**src/rtl/simon_sound_pkg.sv**
```systemverilog
// Shared definitions for the Simon audio back end: FSM state codes, note
// half periods and the win/lose/high-score jingle tables.
package simon_sound_pkg;

    typedef logic [2:0] state_t;

    localparam state_t ST_IDLE = 3'd0;
    localparam state_t ST_TONE = 3'd1;
    localparam state_t ST_WIN  = 3'd2;
    localparam state_t ST_LOSE = 3'd3;
    localparam state_t ST_HS   = 3'd4;

    // Note codes 0..3 are the four button tones; 4 is the lose buzz.
    typedef logic [2:0] note_t;

    localparam note_t NOTE_BUZZ = 3'd4;

    // Half periods in oscillator ticks.
    localparam int unsigned HP_TONE0 = 1205;
    localparam int unsigned HP_TONE1 = 1613;
    localparam int unsigned HP_TONE2 = 1984;
    localparam int unsigned HP_TONE3 = 2392;
    localparam int unsigned HP_BUZZ  = 11905;

    // Jingle tables: element [i] is the note of step i.
    localparam note_t [3:0] WIN_NOTES = {3'd3, 3'd2, 3'd1, 3'd0};
    localparam note_t [3:0] HS_NOTES  = {3'd0, 3'd3, 3'd0, 3'd3};
    localparam note_t       LOSE_NOTE = NOTE_BUZZ;

    localparam logic [2:0] WIN_BEATS  = 3'd2;
    localparam logic [2:0] LOSE_BEATS = 3'd6;
    localparam logic [2:0] HS_BEATS   = 3'd1;

    localparam int WIN_STEPS  = 4;
    localparam int LOSE_STEPS = 1;
    localparam int HS_STEPS   = 4;

    function automatic int unsigned note_hp(input note_t n);
        case (n)
            3'd0:    return HP_TONE0;
            3'd1:    return HP_TONE1;
            3'd2:    return HP_TONE2;
            3'd3:    return HP_TONE3;
            default: return HP_BUZZ;
        endcase
    endfunction

    function automatic note_t jingle_note(input state_t st, input logic [1:0] idx);
        case (st)
            ST_WIN:  return WIN_NOTES[idx];
            ST_HS:   return HS_NOTES[idx];
            ST_LOSE: return LOSE_NOTE;
            default: return 3'd0;
        endcase
    endfunction

    function automatic logic [2:0] step_beats(input state_t st);
        case (st)
            ST_WIN:  return WIN_BEATS;
            ST_LOSE: return LOSE_BEATS;
            default: return HS_BEATS;
        endcase
    endfunction

    function automatic logic [1:0] last_step(input state_t st);
        case (st)
            ST_WIN:  return 2'(WIN_STEPS - 1);
            ST_LOSE: return 2'(LOSE_STEPS - 1);
            default: return 2'(HS_STEPS - 1);
        endcase
    endfunction

    // Higher rank preempts lower; idle and steady tone rank lowest.
    function automatic logic [1:0] event_rank(input state_t st);
        case (st)
            ST_LOSE: return 2'd3;
            ST_WIN:  return 2'd2;
            ST_HS:   return 2'd1;
            default: return 2'd0;
        endcase
    endfunction

endpackage

```
**src/rtl/tone_osc.sv**
```systemverilog
// Square-wave oscillator: prescaler tick, half-period counter and toggle flop.
module tone_osc #(
    parameter int PRESCALE = 50,
    parameter int HP_W     = 14
) (
    input  logic            clk,
    input  logic            rst,
    input  logic            run,
    input  logic            restart,
    input  logic [HP_W-1:0] hp,
    output logic            wave
);

    localparam int PW = (PRESCALE > 1) ? $clog2(PRESCALE) : 1;

    logic [PW-1:0]   pre;
    logic [HP_W-1:0] hp_cnt;
    logic            tick;

    assign tick = (pre == PW'(PRESCALE - 1));

    // NOTE: state flops use non-blocking assignments so every flop samples
    // pre-edge values regardless of statement order.
    always_ff @(posedge clk or posedge rst) begin
        if (rst) begin
            pre    <= '0;
            hp_cnt <= '0;
            wave   <= 1'b0;
        end else if (!run) begin
            pre    <= '0;
            hp_cnt <= '0;
            wave   <= 1'b0;
        end else if (restart) begin
            // New note or step: phase restarts, output level is kept.
            pre    <= '0;
            hp_cnt <= '0;
        end else begin
            pre <= tick ? '0 : pre + PW'(1);
            if (tick) begin
                if (hp_cnt == hp - HP_W'(1)) begin
                    hp_cnt <= '0;
                    wave   <= ~wave;
                end else begin
                    hp_cnt <= hp_cnt + HP_W'(1);
                end
            end
        end
    end

endmodule

```
**src/rtl/simon_sound.sv**
```systemverilog
// Simon audio back end: button tones and event jingles onto one speaker pin,
// with event priority lose > win > hs and beat-paced jingle steps.
module simon_sound
    import simon_sound_pkg::*;
#(
    parameter int PRESCALE = 50,
    parameter int HP_W     = 14
) (
    input  logic       clk,
    input  logic       rst,
    input  logic [1:0] tone,
    input  logic       tone_ena,
    input  logic       win,
    input  logic       lose,
    input  logic       hs,
    input  logic       beat,
    input  logic       mute,
    output logic       spk,
    output logic       busy
);

    state_t          state, state_nxt, ev_state;
    logic [1:0]      step, step_nxt;
    logic [2:0]      beat_cnt, beat_cnt_nxt;
    note_t           note, note_nxt;
    logic            osc_run, osc_restart, wave;
    logic [HP_W-1:0] hp;

    always_comb begin
        if (lose)      ev_state = ST_LOSE;
        else if (win)  ev_state = ST_WIN;
        else if (hs)   ev_state = ST_HS;
        else           ev_state = ST_IDLE;
    end

    // NOTE: every output of this block gets a default first so no path
    // leaves a value unassigned and no latch is inferred.
    always_comb begin
        state_nxt    = state;
        step_nxt     = step;
        beat_cnt_nxt = beat_cnt;
        if (event_rank(ev_state) > event_rank(state)) begin
            state_nxt    = ev_state;
            step_nxt     = '0;
            beat_cnt_nxt = '0;
        end else begin
            case (state)
                ST_IDLE: if (tone_ena)  state_nxt = ST_TONE;
                ST_TONE: if (!tone_ena) state_nxt = ST_IDLE;
                default: begin
                    if (beat) begin
                        if (beat_cnt == step_beats(state) - 3'd1) begin
                            beat_cnt_nxt = '0;
                            if (step == last_step(state)) begin
                                state_nxt = tone_ena ? ST_TONE : ST_IDLE;
                                step_nxt  = '0;
                            end else begin
                                step_nxt = step + 2'd1;
                            end
                        end else begin
                            beat_cnt_nxt = beat_cnt + 3'd1;
                        end
                    end
                end
            endcase
        end
    end

    always_comb begin
        case (state_nxt)
            ST_IDLE: note_nxt = note;
            ST_TONE: note_nxt = {1'b0, tone};
            default: note_nxt = jingle_note(state_nxt, step_nxt);
        endcase
    end

    // Oscillator control follows the next state so it switches on the same
    // edge as the FSM.
    assign osc_run     = (state_nxt != ST_IDLE);
    assign osc_restart = (state_nxt != state) || (note_nxt != note) || (step_nxt != step);
    assign hp          = HP_W'(note_hp(note));

    always_ff @(posedge clk or posedge rst) begin
        if (rst) begin
            state    <= ST_IDLE;
            step     <= '0;
            beat_cnt <= '0;
            note     <= '0;
            busy     <= 1'b0;
        end else begin
            state    <= state_nxt;
            step     <= step_nxt;
            beat_cnt <= beat_cnt_nxt;
            note     <= note_nxt;
            busy     <= (event_rank(state_nxt) != 2'd0);
        end
    end

    tone_osc #(
        .PRESCALE (PRESCALE),
        .HP_W     (HP_W)
    ) u_osc (
        .clk     (clk),
        .rst     (rst),
        .run     (osc_run),
        .restart (osc_restart),
        .hp      (hp),
        .wave    (wave)
    );

    assign spk = wave & ~mute;

endmodule

```
**config.mk**
```make
export PLATFORM = asap7
export DESIGN_NAME = simon_sound
export DESIGN_NICKNAME = d
export VERILOG_FILES = /design/src/rtl/simon_sound_pkg.sv /design/src/rtl/tone_osc.sv /design/src/rtl/simon_sound.sv
export SDC_FILE = /design/constraint.sdc
export NUM_CORES = 1
export LEC_CHECK = 0
export ABC_AREA = 1
export BUFFER_PORTS_ARGS = -buffer_cell BUFx2_ASAP7_75t_R
export CAP_MARGIN = 10
export CORE_UTILIZATION = 50
export CORNER = BC
export DETAILED_ROUTE_END_ITERATION = 6
export PLACE_DENSITY = 0.68
export SLEW_MARGIN = 5
export SYNTH_ARGS = -nofsm -noshare
export SYNTH_HDL_FRONTEND = slang
export SYNTH_SLANG_ARGS = --single-unit
```
**constraint.sdc**
```tcl
# times in ps, capacitances in fF
create_clock -name clk -period 810 [get_ports clk]
set_clock_uncertainty 10 [all_clocks]
set_input_delay 81 -clock clk [delete_from_list [all_inputs] [get_ports clk]]
set_output_delay 81 -clock clk [all_outputs]
set_load 5 [all_outputs]
```
After elaboration in Yosys (flattened, before gate mapping):

Cells that the tools add are included.

* register bits after elaboration: 33
* input bits: 10
* output and inout port bits: 2

* add/subtract/negate cells: 6
* $lt $le $gt $ge: 2
* equal/unequal tests: 26
* muxes and demuxes: 50
* bitwise operators: 3
* reductions and logical operators: 11

Operators with widths (number)
* 14-bit two-way mux: 4
* 14-bit case mux with 4 select lines: 1
* 3-bit two-way mux: 18
* 3-bit by 2-bit == test with 1-bit output (second input constant): 8
* 2-bit two-way mux: 10
* 6-bit two-way mux: 3
* 2-bit case mux with 3 select lines: 3
* 3-bit case mux with 2 select lines: 3
* 14-bit by 1-bit adder with 14-bit output (second input constant): 1
* 14-bit == test: 1
* 14-bit by 1-bit subtractor with 14-bit output (second input constant): 1
* 3-bit binary-select mux with 2-bit select: 2
* 3-bit by 1-bit == test with 1-bit output (second input constant): 3
* 3-bit == test (second input constant): 3
* 3-bit zero test: 3
* 3-bit case mux with 3 select lines: 1
* 6-bit by 1-bit adder with 6-bit output (second input constant): 1
* 6-bit == test (second input constant): 1
* 2-bit != test (second input constant): 3
* 3-bit != test: 2
* 1-bit two-way mux: 5
* 2-bit nonzero test: 2
* 3-bit by 1-bit adder with 3-bit output (second input constant): 1
* 3-bit == test: 1
* 15 further kinds: 17

Longest topological paths before layout:

Gate-level depths: netlist of the first run.

* depth after elaboration: 28
* gate-level depth with buffers: 21
* mapped depth without buffers: 19

Cells and area by module:

Synthesis of the first run repeated with hierarchy kept, for this count alone.

* cells, all modules: 395
* area, all modules: 48.726 µm²

By module, submodules not included
* tone_osc: instances 1, cells an instance 204, area an instance 26.900 µm², seq. area each 7.961 µm²
* simon_sound: instances 1, cells an instance 191, area an instance 21.826 µm², seq. area each 4.549 µm²

Worst setup path after synthesis of the first run:

Ideal clock, no wire load.

* path kind: register to register
* start: register state[2]
* end: register u_osc.hp_cnt[10]
* setup time: 15.0 ps
* arrival: 380.7 ps
* required time: 785.0 ps
* setup slack: 404.3 ps
* stages on the path, launching flop included: 21
* buffers on the path: 1
* clock period less this slack: 405.7 ps
* path through: DFFASRHQNx1 -> INVx5 -> NOR2x2 -> NAND2x1 -> NOR2x1 -> OAI21x1 -> NOR2x1 -> OAI21x1 -> INVx1 -> NAND2x1 -> INVx2 -> NAND2x2 -> NOR2x1 -> NOR2x1 -> NAND2x2 -> XOR2x2 -> NOR2x2 -> NAND3x2 -> BUFx12f -> NAND2x2 -> NAND2x2

* cells in the longest elaborated chain, start to end: 21
* elaborated cells on any way between the ends: 52
* classes of those cells: add/sub: 1; order compare: 1; eq/ne: 14; mux: 30; reduce/logical: 6

RTL lines
* start, declared: RTL line simon_sound.sv:22 `state_t state, state_nxt, ev_state;`
* start signal, assigned: RTL line simon_sound.sv:91 `state <= state_nxt;`
* parallel branches: the longest is 15 deep, another holds 3-bit by 1-bit subtractor with 3-bit output
* 3-bit case mux with 2 select lines (*): RTL line simon_sound.sv:70 `case (state_nxt)`
* via note_nxt[0]: RTL line simon_sound.sv:25 `note_t note, note_nxt;`
* 3-bit != test (*): RTL line simon_sound.sv:80 `assign osc_restart = (state_nxt != state) || (note_nxt != note) || (step_nxt != step);`
* 1-bit logical OR (*) (2 in a row): RTL line simon_sound.sv:80
* 14-bit two-way mux: RTL line tone_osc.sv:33 `end else if (restart) begin`
* 14-bit two-way mux: RTL line tone_osc.sv:29 `end else if (!run) begin`
* end signal, assigned: RTL line tone_osc.sv:44 `hp_cnt <= hp_cnt + HP_W'(1);`
* end, declared: RTL line tone_osc.sv:17 `logic [HP_W-1:0] hp_cnt;`

Mark *: on every way through the listed nets, which the timed path passes. The select of a mux whose other input is x is not followed.
A chain may end at the register's enable or synchronous reset.

Worst setup path in the final report of the first run:

* start: register state[2]
* end: register u_osc.hp_cnt[8]

Same word-level chain as after synthesis.

==> impl_metrics.ini, run 1 <==
[detailed_routing]
first_pass_iters = 3
antenna_left = 0
via_per_inst = 6.000
wl_per_cell_um = 1.536
drt_iter0_drc = 53
vias = 2808
post-route-drc-count = 0
routed_wl_um = 719

[timing]
rsz0062_at_grt = false
fin_ws_ps = 359.8
fin_crit_sh_pct = 55.58
setup-tns-final_ps = 0
min_period_ps = 450.2
maxSlewHeadroom_pct = 34.16
final_max_slew_viol_count = 0
tightestPinTransition_ps = 210.7
fmax_mhz = 2221
setup_violations = 0
hold_viol_final = 0

[finish]
n_fill_cell = 517
drive_gt1_share_pct = 25.88
stdcell_count = 468
multiInputGateArea_um2 = 30.15
seq_area_um2 = 12.51
nNetsFinal = 407
n_antenna_cell = 0
syn_to_final_growth_pct = 8.034
fin_util_pct = 55.35

[global_routing]
grt_use_m4_pct = 1.242
grt-ovfl-total = 0
use_m2_pct = 14.83
grtUsageTotal_pct = 6.900
grt_first_pass_wirelength_um = 1239
grt_pass1_vias = 2769
grt_max_degree = 34
m3_usage_pct = 15.72
top_usage_layer = M3

[die]
dieArea_um2 = 135.0
start_util_pct = 51.24
rows = 35
die_x_um = 11.62
dieHeight_um = 11.62
io_pins = 12
core-area_um2 = 90.32

[placement]
portBuffers = 11
post-place-cells = 460
dp_slack_ps = 366.5
place.detailed.hpwl_um = 551.5
gp_congestion = 0.5381

[worst_setup_path]
critPathKind = reg -> reg
worstSetupStartpointType = flop
critPathCaptureType = flop
worst_ep_arrival_time_ps = 466
required_ps = 825
crit_fanout = 17

[yosys]
synth-seq-cells = 33
syn-cell-area_um2 = 46.28
async_reset_ff_share_pct = 100.0
yosys_warnings = 1
synth_area_per_cell_um2 = 0.1300
yosysUniqueCellTypes = 33
ys.flop_type = DFFASRHQNx1
synthCells = 356
ys_seq_area_share_pct = 27.03

[cts]
post-cts-setup-buffers = 0
post_cts_resized = 0
clkLatencyLatePin_ps = 39
clk_path_buf_depth = 2
clk_pin_slew_ps = 25
htreeDepth = 2
numCtsBuffers = 5
cts_num_sinks = 33
cts_root_buffer = BUFx2
postCtsHoldBufs = 0
cts_tree = done

[pwr]
vdd_ir_drop_max_mv = 2.404
power_density_mw_per_mm2 = 8236
leakage_uw = 0.02742

[job]
cap_violations = 0

[status]
status = finished clean

[hold_path]
hold_path_class = reg -> reg
power breakdown:
part           switching, uW  leakage, uW  internal, uW
clock                   23.1     0.000484          15.4
combinational            195       0.0235          98.8
sequential              22.3      0.00344          57.6
cells by family after synthesis:
| logic type | synth area share, % |
|---|---|
| AOI/OAI and AO/OA | 11.28 |
| other | 0.09452 |
| xor gates and xnor gates | 11.44 |
| and+or+nand+nor | 42.44 |
| DFF | 27.03 |
| buffers and inverters | 7.719 |
final timing paths:
check	from	to	slack (ps)	cells after the start
worst max-delay path	state[2]	u_osc.hp_cnt[8]	360	19
worst min-delay path	u_osc.wave	u_osc.wave	44	2
worst max register to register	state[2]	u_osc.hp_cnt[8]	360	19
worst min register to register	u_osc.wave	u_osc.wave	44	2
max in group asynchronous	rst	u_osc.hp_cnt[5]	673	2
min in group asynchronous	rst	u_osc.pre[3]	79	2
cells in the final DEF (no fill, tap or decap):
cell type / count
OA21x2: 4
NOR2x1: 48
OAI21x1: 18
BUFx2: 16
OAI22x1: 1
DFFASRHQNx1: 33
AOI21x1: 11
NOR3x1: 3
AOI211x1: 1
TIEHIx1: 33
AND4x1: 3
NOR2x2: 2
INVx2: 4
XOR2x2: 29
BUFx8: 1
INVx5: 1
XNOR2x2: 4
OR2x2: 1
AO21x1: 10
NAND3x2: 1
OA211x2: 2
INVx1: 46
AND3x1: 16
INVx3: 1
AND5x1: 1
NAND2x2: 16
AND2x2: 19
NAND3x1: 27
NOR3x2: 1
INVx4: 1
NAND2x1: 44
cell usage after synthesis (10+ instances only):
cell         instances  share of area (%)
NAND2x1             44                8.3
NAND3x1             27                9.4
DFFASRHQNx1         33                 27
AO21x1              10                1.9
AND3x1              16                3.0
NOR2x1              48                9.1
AOI21x1             11                2.8
INVx1               46                4.3
NAND2x2             16                5.0
XOR2x2              29                 10
OAI21x1             18                4.5
AND2x2              19                3.6
critical path, cell delays in order, from the launching register on:
cell	delay, ps
DFFASRHQNx1	68
INVx5	15
NOR2x2	18
NAND2x1	20
NOR2x1	15
OAI21x1	19
NOR2x1	18
OAI21x1	17
INVx1	11
NAND2x1	18
INVx2	17
NAND2x2	24
NOR2x1	13
NOR2x1	14
NAND2x2	9
XOR2x2	33
NOR2x2	15
NAND3x2	48
NAND2x2	14
NAND2x2	9
stage by stage:
| step | area (um^2) | total power [uW] | hold slack [ps] |
|---|---|---|---|
| finish | 49.99 | 411.8 | 43.58 |
| global route | 49.99 | 429.3 | 45.06 |
| CTS | 49.99 | 414.4 | 43.94 |
| detailed placement | 49.30 | 374.9 | 43.50 |
| global placement | 49.30 | 373.8 | 43.06 |
| floorplan | 47.68 | 370.2 | 38.09 |
layout make-up:
class,instances,area share [%]
clock buffer,6,1.079
clock inverter,2,0.3208
inverter,51,4.695
multi-input combinational,262,60.31
sequential,33,25.02
tap,70,4.083
tie,33,2.887
timing repair buffer,11,1.604
metal layers:
| metal | part of all wire [%] | wire length, um |
|---|---|---|
| M5 | 1.4 | 10 |
| M2 | 40 | 287 |
| M7 | 0 | 0 |
| M4 | 3.3 | 24 |
| M6 | 0 | 0 |
| M3 | 55 | 396 |
flip-flops by register name, indices dropped and copies added (netlist names):
register      flops
u_osc.hp_cnt     14
step              2
busy              1
u_osc.wave        1
beat_cnt          3
note              3
state             3
u_osc.pre         6
No activity file was read; power rests on OpenSTA's default activity.
==> run 2, diff against run 1 <==
- PLACE_DENSITY: 0.68 -> 0.7
- clock period: 810 -> 380 ps (I/O delays scaled with it)
==> impl_metrics.ini, run 2 (synthesis gave the netlist of run 1 again) <==
[timing]
rsz0062_at_grt = true
fin_ws_ps = 2.815
fin_crit_sh_pct = 99.26
final_max_slew_viol_count = 0
setup-tns-final_ps = 0
maxSlewHeadroom_pct = 34.34
hold_viol_final = 0
min_period_ps = 377.2
tightestPinTransition_ps = 210.1
fmax_mhz = 2651
setup_violations = 0

[global_routing]
grtUsageTotal_pct = 7.350
grt-ovfl-total = 0
grt_max_degree = 34
grt_pass1_vias = 2865
grt_first_pass_wirelength_um = 1298

[placement]
place.detailed.hpwl_um = 601.3
dp_slack_ps = -5.508
gp_congestion = 0.5811
portBuffers = 11

[detailed_routing]
via_per_inst = 6.058
wl_per_cell_um = 1.553
vias = 3114
post-route-drc-count = 0
routed_wl_um = 798
antenna_left = 0
first_pass_iters = 3
drt_iter0_drc = 62

[worst_setup_path]
worstSetupStartpointType = flop
required_ps = 395
crit_path_frequent_cell = NAND2x1
crit_path_top_delay_cell = DFFASRHQNx1
worstPathCellList = BUFx3, NAND2x2, NAND2x1, AOI21x1, NAND2x2, OAI21x1, INVx2, NAND2x1, AOI21x1, NAND3x1, INVx1, NOR2x1, NAND2x2, XOR2x2, NOR2x2, NAND3x2, BUFx6f, NAND2x1, NAND2x1
critPathCaptureType = flop
critPathTopFamily = simple AND/OR/NAND/NOR gates
r2r_setup_slack_ps = 3
crit_fanout = 6
worst_ep_arrival_time_ps = 393
cp.buffers_inverters = 4
slowest_delay_ps = 55
critPathKind = reg -> reg

[die]
core-area_um2 = 90.32
start_util_pct = 51.24
rows = 35
die_x_um = 11.62
dieArea_um2 = 135.0
dieHeight_um = 11.62
io_pins = 12

[cts]
clk_pin_slew_ps = 23
clkLatencyLatePin_ps = 38
clk_path_buf_depth = 2
cts_num_sinks = 33
postCtsHoldBufs = 0
htreeDepth = 2
numCtsBuffers = 5
cts_tree = done
cts_root_buffer = BUFx2

[finish]
syn_to_final_growth_pct = 18.53
regMostFlops = u_osc.hp_cnt
drive_gt1_share_pct = 34.68
n_antenna_cell = 0
nNetsFinal = 454
top_regs = u_osc.hp_cnt x14, u_osc.pre x6
final_cell_mix = 48 x NOR2x1, 46 x INVx1, 40 x NAND2x1, 39 x BUFx3
final_common_cell = NOR2x1
largest_reg_flops = 14

[pwr]
vdd_ir_drop_max_mv = 6.140
power_density_mw_per_mm2 = 19940
leakage_uw = 0.03358

[status]
status = finished clean

[hold_path]
hold_path_class = in -> reg

[job]
cap_violations = 0
[run 2: changes by cell type in the layout (fill, tap and decap cells not counted), moves of 4 or more]
| cell | change |
|---|---|
| NAND2x1 | -4 |
| NAND2x2 | +4 |
| BUFx6f | +8 |
| BUFx3 | +39 |
[run 2: metrics by stage]
step	cells	utilization (%)	total power, uW	cell area [um^2]	hold WS [ps]
floorplan	388	-	788.4	47.68	38.09
global placement	482	56.77	876.4	51.28	39.52
detailed placement	482	56.77	878.9	51.28	39.95
CTS	493	58.06	992.9	52.44	16.99
global route	514	60.73	1131	54.85	15.40
finish	514	60.73	1094	54.85	16.16
[run 2: worst paths after layout]
check | start | to | cells past startpoint
worst min register to register | note[2] | note[2] | 1
worst max register to register | state[2] | u_osc.hp_cnt[11] | 19
min in group asynchronous | rst | state[2] | 2
worst min-delay path | tone[0] | note[0] | 5
worst max-delay path | state[2] | u_osc.hp_cnt[11] | 19
max in group asynchronous | rst | u_osc.hp_cnt[1] | 2
[run 2: final cells by class]
type | count | area [um^2]
timing repair buffer | 58 | 5.380
fill | 514 | 35.47
clock buffer | 7 | 0.6124
tie | 33 | 1.443
tap | 70 | 2.041
multi-input combinational | 262 | 30.52
sequential | 33 | 12.51
inverter | 51 | 2.347
[run 2: metal layers]
layer	track usage [%]	up-vias	routed length, um
M3	14.52	117	393
M5	1.745	0	15
M1	-	1253	-
M2	18.07	1727	338
M4	1.448	17	50
M6	0	0	0
M7	0	-	0
[run 2: repair_timing]
item / in CTS / in global routing
gates resized for setup: 1 / 10
setup buffers: 4 / 20
gates cloned: 0 / 1
pin swaps: 1 / 21
endpoints found under the setup margin: 15 / 16
[run 2: worst register-to-register path, stage by stage, from the launching register on]
cell,delay (ps)
DFFASRHQNx1,55
BUFx3,23
NAND2x2,14
NAND2x1,11
AOI21x1,14
NAND2x2,13
OAI21x1,21
INVx2,8
NAND2x1,9
AOI21x1,20
NAND3x1,27
INVx1,10
NOR2x1,12
NAND2x2,9
XOR2x2,29
NOR2x2,12
NAND3x2,23
BUFx6f,23
NAND2x1,11
NAND2x1,10
[run 2: report_power, final]
part	internal [uW]	leakage (uW)	total, uW	switching [uW]
sequential	123	0.00344	154	31.7
clock	32.9	0.000413	78.3	45.3
combinational	376	0.0297	861	485
total	532	0.0336	1090	562
==> run 3, diff against run 2 <==
- CORE_UTILIZATION: 50 -> 57
- PLACE_DENSITY: 0.7 -> 0.78
- REMOVE_ABC_BUFFERS: unset -> 1
==> impl_metrics.ini, run 3 (synthesis gave the netlist of run 1 again) <==
[timing]
whs_ps = 27.88
fin_ws_ps = 2.919
tightestPinTransition_ps = 208.4
hold_viol_final = 0
maxSlewHeadroom_pct = 34.89
setup_violations = 0
final_max_slew_viol_count = 0
fmax_mhz = 2652
rsz0062_at_grt = true
min_period_ps = 377.1
fin_crit_sh_pct = 99.23

[job]
cap_violations = 0

[worst_setup_path]
critPathCaptureType = flop
crit_fanout = 7
r2r_start = state[2]
worstSetupStartpointType = flop
worst_ep_arrival_time_ps = 392
r2r_end = u_osc.hp_cnt[6]
critPathKind = reg -> reg
required_ps = 395
worst_r2r_path_depth = 20
r2r_setup_slack_ps = 3

[cts]
cts_tree = done
postCtsHoldBufs = 0
clk_path_buf_depth = 2
clk_pin_slew_ps = 25
cts_num_sinks = 33
numCtsBuffers = 5
clkLatencyLatePin_ps = 39
cts_root_buffer = BUFx2
htreeDepth = 2

[global_routing]
grt-ovfl-total = 0
grt_max_degree = 34
grtUsageTotal_pct = 7.924
grt_pass1_vias = 2914
grt_first_pass_wirelength_um = 1289

[finish]
final_common_cell = NOR2x1
largest_reg_flops = 14
n_fill_cell = 414
regMostFlops = u_osc.hp_cnt
stdcell_count = 504
final_cell_mix = 48 x NOR2x1, 46 x INVx1, 40 x NAND2x1, 36 x BUFx3
multiInputGateArea_um2 = 30.52
nNetsFinal = 447
top_regs = u_osc.hp_cnt x14, u_osc.pre x6
syn_to_final_growth_pct = 16.86
seq_area_um2 = 12.51
fin_area_um2 = 54.08
drive_gt1_share_pct = 33.79
n_antenna_cell = 0

[status]
status = finished clean

[hold_path]
hold_path_class = in -> reg
holdPathStages = 5
hp-start = tone[1]
hold_path_end = note[1]

[pwr]
leakage_uw = 0.03275
power_density_mw_per_mm2 = 19600
vdd_ir_drop_max_mv = 6.346
finalPower_uw = 1060

[detailed_routing]
routed_wl_um = 758
m2_length_um = 276
drt_iter0_drc = 58
m4_length_um = 51
via_per_inst = 6.069
routed-wl-m3_um = 419
wl_per_cell_um = 1.504
first_pass_iters = 3
antenna_left = 0
post-route-drc-count = 0
vias = 3059

[placement]
dp_slack_ps = 0.2253
place_area_um2 = 51.31
post-place-cells = 479
portBuffers = 11
place.detailed.hpwl_um = 581.8
gp_congestion = 0.5828

[die]
start_util_pct = 57.94
core-area_um2 = 79.87
dieHeight_um = 11.01
dieArea_um2 = 121.2
io_pins = 12
die_x_um = 11.01
rows = 33
[run 3: changes by cell type in the layout (fill, tap and decap cells not counted), sizes merged]
| cell | change |
|---|---|
| INV | +1 |
| BUF | -7 |
[run 3: report_power, final]
| group | total, uW | internal, uW | switching (uW) |
|---|---|---|---|
| Sequential | 157 | 123 | 34.0 |
| Clock | 81.5 | 34.3 | 47.2 |
| Combinational | 822 | 348 | 474 |
[run 3: routing by layer]
layer  part of all wire [%]  track usage, %
M6                        0               0
M4                      6.7           1.553
M3                       55           17.90
M2                       36           17.14
M7                        0               0
M5                      1.3           1.442
[run 3: layout make-up]
class / count / area share (%)
clock buffer: 7 / 1.132
clock inverter: 1 / 0.1348
inverter: 51 / 4.341
multi-input combinational: 262 / 56.43
sequential: 33 / 23.13
tap: 66 / 3.559
tie: 33 / 2.669
timing repair buffer: 51 / 8.601
[run 3: per-stage QoR]
step	utilization [%]	TNS [ps]
4_1_cts	65.24	0
5_1_grt	67.71	-123.2
6_report	67.71	0
3_5_place_dp	64.24	0
2_1_floorplan	-	-558.4
3_3_place_gp	64.24	0
[run 3: how the worst max path moves through the flow]
stage / startpoint / to / slack, ps / cells after the start
after global routing: state[2] / u_osc.hp_cnt[6] / -9 / 20
after global placement: state[2] / u_osc.hp_cnt[12] / 6 / 20
after floorplan: state[2] / u_osc.hp_cnt[10] / -35 / 19
final: state[2] / u_osc.hp_cnt[6] / 3 / 20
after detailed placement: state[2] / u_osc.hp_cnt[8] / 0.2 / 20
after CTS: state[2] / u_osc.hp_cnt[1] / 0.4 / 19
[run 3: what timing repair did]
action	CTS	global route
setup buffers	0	16
endpoints found under the setup margin	13	16
pin swaps	0	29
gates resized for setup	2	7
endpoints found under the hold margin	0	0
cloned	0	1
[run 3: worst max-delay path, cell delays in order, from the launching register on]
cell,delay [ps]
DFFASRHQNx1,56
INVx5,11
NOR2x2,16
NAND2x2,16
NOR2x1,12
OAI21x1,19
NOR2x1,15
OAI21x1,17
INVx1,9
NAND2x1,14
INVx2,13
NAND2x2,12
NOR2x1,10
NOR2x1,14
NAND2x2,9
XOR2x2,33
NOR2x2,13
NAND3x2,19
BUFx6f,22
NAND2x2,9
NAND2x2,7
